### src/rtl/motors_step_driver_if.sv
// Trigger/ready/done handshake between the linear-op handler (master) and the
// step driver (slave), including the per-step axis enables and directions.
interface motors_step_driver_if;
   logic trigger;
   logic step_x_en;
   logic dir_x;
   logic step_y_en;
   logic dir_y;
   logic rdy;
   logic done;

   modport master (
      output trigger, step_x_en, dir_x, step_y_en, dir_y,
      input  rdy, done
   );

   modport slave (
      input  trigger, step_x_en, dir_x, step_y_en, dir_y,
      output rdy, done
   );
endinterface

### src/rtl/motors_step_driver.sv
// Single-step STEP/DIR generator for the X/Y steppers: direction setup, step
// pulse and hold, all timed in clk_en ticks, with glitch-free registered pins.
module motors_step_driver #(
   parameter int unsigned DIR_SETUP_TICKS = 2,
   parameter int unsigned PULSE_TICKS     = 10,
   parameter int unsigned HOLD_TICKS      = 10
) (
   input  logic                 clk,
   input  logic                 reset,
   input  logic                 clk_en,
   motors_step_driver_if.slave  bus,
   output logic                 motor_x_step,
   output logic                 motor_x_dir,
   output logic                 motor_y_step,
   output logic                 motor_y_dir
);

   localparam int unsigned SETUP_N = (DIR_SETUP_TICKS == 0) ? 1 : DIR_SETUP_TICKS;
   localparam int unsigned PULSE_N = (PULSE_TICKS == 0) ? 1 : PULSE_TICKS;
   localparam int unsigned HOLD_N  = (HOLD_TICKS == 0) ? 1 : HOLD_TICKS;
   localparam int unsigned MAX_SP  = (SETUP_N > PULSE_N) ? SETUP_N : PULSE_N;
   localparam int unsigned MAX_N   = (MAX_SP > HOLD_N) ? MAX_SP : HOLD_N;
   localparam int unsigned CNT_W   = $clog2(MAX_N + 1);

   typedef enum logic [2:0] {
      ST_IDLE,
      ST_SETUP,
      ST_PULSE,
      ST_HOLD,
      ST_DONE
   } state_e;

   state_e             state_q, state_d;
   logic [CNT_W-1:0]   cnt_q, cnt_d;
   logic               en_x_q, en_x_d;
   logic               en_y_q, en_y_d;
   logic               dir_x_q, dir_x_d;
   logic               dir_y_q, dir_y_d;
   logic               step_x_q, step_x_d;
   logic               step_y_q, step_y_d;
   logic               rdy_q, rdy_d;
   logic               done_q, done_d;

   always_comb begin
      // NOTE: every _d defaults to its _q first, so no branch can leave a latch behind.
      state_d  = state_q;
      cnt_d    = cnt_q;
      en_x_d   = en_x_q;
      en_y_d   = en_y_q;
      dir_x_d  = dir_x_q;
      dir_y_d  = dir_y_q;
      step_x_d = step_x_q;
      step_y_d = step_y_q;
      rdy_d    = rdy_q;
      done_d   = done_q;

      if (clk_en) begin
         unique case (state_q)
            ST_IDLE: begin
               if (bus.trigger) begin
                  state_d = ST_SETUP;
                  en_x_d  = bus.step_x_en;
                  en_y_d  = bus.step_y_en;
                  dir_x_d = bus.dir_x;
                  dir_y_d = bus.dir_y;
               end
            end
            ST_SETUP: begin
               if (cnt_q == CNT_W'(SETUP_N - 1))
                  state_d = (en_x_q || en_y_q) ? ST_PULSE : ST_HOLD;
            end
            ST_PULSE: begin
               if (cnt_q == CNT_W'(PULSE_N - 1)) state_d = ST_HOLD;
            end
            ST_HOLD: begin
               if (cnt_q == CNT_W'(HOLD_N - 1)) state_d = ST_DONE;
            end
            ST_DONE: state_d = ST_IDLE;
            default: state_d = ST_IDLE;
         endcase

         // Timed states exit at N-1, so the counter saturates below MAX_N and never wraps.
         if (state_d != state_q)
            cnt_d = '0;
         else if (state_q inside {ST_SETUP, ST_PULSE, ST_HOLD})
            cnt_d = cnt_q + 1'b1;

         // Pins follow the next state so they are registered and glitch-free.
         step_x_d = (state_d == ST_PULSE) && en_x_q;
         step_y_d = (state_d == ST_PULSE) && en_y_q;
         rdy_d    = (state_d == ST_IDLE);
         done_d   = (state_d == ST_IDLE) || (state_d == ST_DONE);
      end
   end

   always_ff @(posedge clk or negedge reset) begin
      if (!reset) begin
         state_q  <= ST_IDLE;
         cnt_q    <= '0;
         en_x_q   <= 1'b0;
         en_y_q   <= 1'b0;
         dir_x_q  <= 1'b0;
         dir_y_q  <= 1'b0;
         step_x_q <= 1'b0;
         step_y_q <= 1'b0;
         rdy_q    <= 1'b1;
         done_q   <= 1'b1;
      end else begin
         // NOTE: non-blocking assignments so every flop samples pre-edge values together.
         state_q  <= state_d;
         cnt_q    <= cnt_d;
         en_x_q   <= en_x_d;
         en_y_q   <= en_y_d;
         dir_x_q  <= dir_x_d;
         dir_y_q  <= dir_y_d;
         step_x_q <= step_x_d;
         step_y_q <= step_y_d;
         rdy_q    <= rdy_d;
         done_q   <= done_d;
      end
   end

   assign motor_x_step = step_x_q;
   assign motor_x_dir  = dir_x_q;
   assign motor_y_step = step_y_q;
   assign motor_y_dir  = dir_y_q;
   assign bus.rdy      = rdy_q;
   assign bus.done     = done_q;

endmodule

### src/flat_wrapper.sv
// flat-port wrapper written by rule: the top's interface ports become plain ports
module motors_step_driver_flat 
#(
   parameter int unsigned DIR_SETUP_TICKS = 2,
   parameter int unsigned PULSE_TICKS     = 10,
   parameter int unsigned HOLD_TICKS      = 10
)
  (clk, reset, clk_en, motor_x_step, motor_x_dir, motor_y_step, motor_y_dir, bus_trigger, bus_step_x_en, bus_dir_x, bus_step_y_en, bus_dir_y, bus_rdy, bus_done);
  motors_step_driver_if bus_i ();
  input  logic clk;
  input  logic reset;
  input  logic clk_en;
  output logic motor_x_step;
  output logic motor_x_dir;
  output logic motor_y_step;
  output logic motor_y_dir;
  input wire logic [$bits(bus_i.trigger)-1:0] bus_trigger;
  input wire logic [$bits(bus_i.step_x_en)-1:0] bus_step_x_en;
  input wire logic [$bits(bus_i.dir_x)-1:0] bus_dir_x;
  input wire logic [$bits(bus_i.step_y_en)-1:0] bus_step_y_en;
  input wire logic [$bits(bus_i.dir_y)-1:0] bus_dir_y;
  output wire logic [$bits(bus_i.rdy)-1:0] bus_rdy;
  output wire logic [$bits(bus_i.done)-1:0] bus_done;
  assign bus_i.trigger = bus_trigger;
  assign bus_i.step_x_en = bus_step_x_en;
  assign bus_i.dir_x = bus_dir_x;
  assign bus_i.step_y_en = bus_step_y_en;
  assign bus_i.dir_y = bus_dir_y;
  assign bus_rdy = bus_i.rdy;
  assign bus_done = bus_i.done;
  motors_step_driver #(.DIR_SETUP_TICKS(DIR_SETUP_TICKS), .PULSE_TICKS(PULSE_TICKS), .HOLD_TICKS(HOLD_TICKS)) u_core (.clk(clk), .reset(reset), .clk_en(clk_en), .bus(bus_i), .motor_x_step(motor_x_step), .motor_x_dir(motor_x_dir), .motor_y_step(motor_y_step), .motor_y_dir(motor_y_dir));
endmodule
### config.mk
export PLATFORM = ihp-sg13g2
export DESIGN_NAME = motors_step_driver_flat
export DESIGN_NICKNAME = d
export VERILOG_FILES = /design/src/rtl/motors_step_driver_if.sv /design/src/rtl/motors_step_driver.sv /design/src/flat_wrapper.sv
export SDC_FILE = /design/constraint.sdc
export NUM_CORES = 1
export LEC_CHECK = 0
export BUFFER_PORTS_ARGS = -buffer_cell sg13g2_buf_2
export CELL_PAD_IN_SITES_DETAIL_PLACEMENT = 1
export CELL_PAD_IN_SITES_GLOBAL_PLACEMENT = 1
export CORE_AREA = 20 20 83 86
export CTS_BUF_LIST = sg13g2_buf_16
export CTS_CLUSTER_DIAMETER = 120
export DETAILED_ROUTE_END_ITERATION = 8
export DIE_AREA = 0 0 103 106
export PLACE_DENSITY_LB_ADDON = 0.1
export SLEW_MARGIN = 5
export SYNTH_ARGS = -nofsm -noshare
export SYNTH_HDL_FRONTEND = slang
export SYNTH_SLANG_ARGS = --single-unit
### constraint.sdc
create_clock -name clk -period 1.1 [get_ports clk]
set_input_delay 0.33 -clock clk [delete_from_list [all_inputs] [get_ports clk]]
set_output_delay 0.33 -clock clk [all_outputs]
set_load 0.05 [all_outputs]
==> flow_metrics.tcl <==
set metrics [dict create \
    status "finished, final reports clean" \
    grt_max_degree 9 \
    regMostFlops "u_core.cnt_q" \
    grt_use_total_pct 4.15 \
    taps 0 \
    final_area_sq_mm 0.00194 \
    finalPower_mw 2.46 \
    seq_area_frac_synth_pct 47.5 \
    criticalPathCategory "reg -> reg" \
    p_leak_nw 117 \
    cts-root-buf "buf_16" \
    reg_top3 "u_core.cnt_q: 4 flops, u_core.state_q: 3 flops" \
    synth_top_area_cell "dfrbpq_1" \
    drt-total-wl_mm 3.02 \
    drv_fanout 0 \
    min_from "u_core.motor_y_step" \
    yosys.area.top_type_share_pct 47.5 \
    yosys_warnings 1 \
    synth_compound_area_share_pct 13.0 \
    gr-total-overflow 0 \
    drive_gt1_share_pct 18.9 \
    hold_viol 0 \
    reg2reg_from "u_core.cnt_q[0]" \
    core_area_sq_mm 0.00377 \
    num_antenna_cells 0 \
    finalMaxSlewViolations 0 \
    synth_xor_area_share_pct 0.939 \
    via_per_inst 6.21 \
    maxCapViolCount 0 \
    drtIter0Drc 41 \
    first_pass_iters 4 \
    ir_drop_mv 12.4 \
    ioPinCount 14 \
    cts_buffers 5 \
    insertion_delay_ns 0.13 \
    crit_required_ns 1.10 \
    dpl-instance-area_sq_mm 0.00169 \
    clk_pin_slew_ns 0.02 \
    powerDensity_mw_per_mm2 1270 \
    fin_crit_ns 1.00 \
    syn-cell-area_sq_mm 0.00155 \
    hpwl_mm 2.28 \
    tightest_slew_ns 0.188 \
    max_slew_margin_pct 92.5 \
    clock-sinks 15 \
    p_comb_share_pct 21.6 \
    period_share_pct 91.3 \
    syn_avg_cell_area_sq_um 15.8 \
    ys_types 23 \
    reg2reg_depth 4 \
    synth_nets 106 \
    synth_comb_area_leader "simple AND/OR/NAND/NOR gates" \
    dieHeight_microns 106 \
    area_growth_pct 25.4 \
    drc 0 \
    regToRegEndpoint "u_core.motor_x_step" \
    crit_path_start_kind "register" \
    crit_path_end_kind "register" \
    grt_pass1_vias 833 \
    fp.dieW_microns 103 \
    hold_slack_ns 0.287 \
    globalplace.congestion 0.490 \
    largest_reg_flops 4 \
    rows 16 \
    fmax_ghz 0.995 \
    layout.nets 131 \
    pwr-share-seq_pct 43.3 \
    hp-class "reg -> reg" \
    cts_max_level 2 \
    synthTopCellsByArea "dfrbpq_1 (48%), mux2_1 (7.0%), o21ai_1 (7.0%)" \
    port_buffers 13 \
    synthMuxAreaShare_pct 7.04 \
    die_area_sq_mm 0.0109 \
    antenna_found_initial 0 \
    ctsLongestPathBuffers 2 \
    cts_hold_buf 0 \
    switching_share_pct 25.4 \
    antenna_left 0 \
    synth_cells 98 \
    finalSetupTns_ns 0 \
    synth_simple_gate_area_share_pct 25.2 \
    rsz0062_at_grt "false" \
    cp_max_fo 8 \
    synth-seq-cells 15 \
    clock_power_share_pct 35.1 \
    grt_pass1_wl_mm 4.92 \
    rrSetupSlack_ns 0.1 \
    p_int_mw 1.84 \
    skew_ns 0.000303 \
    initial_utilization_pct 41.0 \
    cts_tree "done" \
    p_sw_mw 0.626 \
    cp.arrival_ns 1.01 \
    final-setup-viol-count 0 \
    hold_depth 2 \
    routedWlPerCell_microns 24.8 \
    vias 758 \
    hold_end "u_core.motor_y_step" \
]
-- power groups by stage --
stage	combinational, mW	clock, mW	sequential (mW)
global route	0.583	0.903	1.09
detailed placement	0.522	0	1.07
floorplan	0.346	0	1.09
global placement	0.522	0	1.06
CTS	0.528	0.878	1.06
finish	0.532	0.865	1.07
-- cells in the mapped netlist, drive strengths merged --
cell type / n
nor3: 3
buf: 3
inv: 10
or2: 2
o21ai: 12
a21oi: 3
nand3: 4
a21o: 4
nor4: 2
nand2b: 3
dfrbpq: 15
a221oi: 1
and3: 1
nand2: 10
and2: 3
nand4: 7
xor2: 1
mux2: 6
nor2b: 3
nor2: 5
-- critical path, cell delays in order, from the launching register on --
cell      delay, ns
dfrbpq_1       0.25
nor2b_1        0.23
nand4_1        0.17
and3_1         0.14
o21ai_1        0.09
-- placed cells by master (no fill, tap or decap) --
cell type and count:
mux2_1 6, and2_1 3, nor4_1 1, nand2_1 10, buf_2 13, and3_1 1, buf_16 5, inv_1 11
buf_4 1, nor2b_1 2, xor2_1 1, a21oi_1 3, nor2_1 4, o21ai_1 12, nor3_2 1, buf_1 7
dfrbpq_1 15, a21o_1 4, nor4_2 1, or2_1 2, nand2b_1 3, nor2b_2 1, nand3_1 4, nand4_1 7
a221oi_1 1, nor2_2 1, nor3_1 2
-- how the worst max path moves through the flow --
| stage | slack (ns) | endpoint | from | cells past startpoint |
|---|---|---|---|---|
| 2_1_floorplan | 0.06 | u_core.motor_x_dir | clk_en | 4 |
| 3_3_place_gp | 0.06 | u_core.motor_x_dir | clk_en | 5 |
| 3_5_place_dp | 0.04 | u_core.motor_y_step | clk_en | 6 |
| 4_1_cts | 0.09 | u_core.state_q[1] | u_core.cnt_q[0] | 4 |
| 5_1_grt | 0.02 | u_core.motor_x_step | u_core.cnt_q[0] | 4 |
| 6_report | 0.1 | u_core.motor_x_step | u_core.cnt_q[0] | 4 |
-- metrics by stage --
stage | cells | utilization, % | worst slack [ns]
floorplan | 98 | - | 0.0594
global placement | 116 | 44.7 | 0.0594
detailed placement | 116 | 44.7 | 0.0413
CTS | 122 | 50.9 | 0.0875
global route | 122 | 51.3 | 0.0164
finish | 122 | 51.3 | 0.0952
-- area by class of cell --
cell class	count	area (sq um)
Clock buffer	5	227
Clock inverter	1	5.44
Fill cell	261	1840
Inverter	10	54.4
Multi-Input combinational cell	70	733
Sequential cell	15	735
Timing Repair Buffer	21	183
-- per-layer routing --
layer   wire length (microns)  share of wire, %  global-route usage, %  vias up
Metal1                      -                 -                      -      406
Metal5                      0                 0                      0        -
Metal4                     29              0.96                      0        0
Metal2                   1580                52                   9.98      346
Metal3                   1410                47                   7.04        6
-- logic make-up after synthesis --
kind of cell	Yosys count
AOI/OAI and AO/OA	20
xor gates and xnor gates	1
muxes	6
DFF	15
and+or+nand+nor	43
buffers and inverters	13
-- timing repair --
item	4_1_cts	5_1_grt
resized for setup	0	2
setup buffers	0	0
hold endpoints to repair	0	0
endpoints found under the setup margin	0	1
Power figures use the tool's default switching activity.
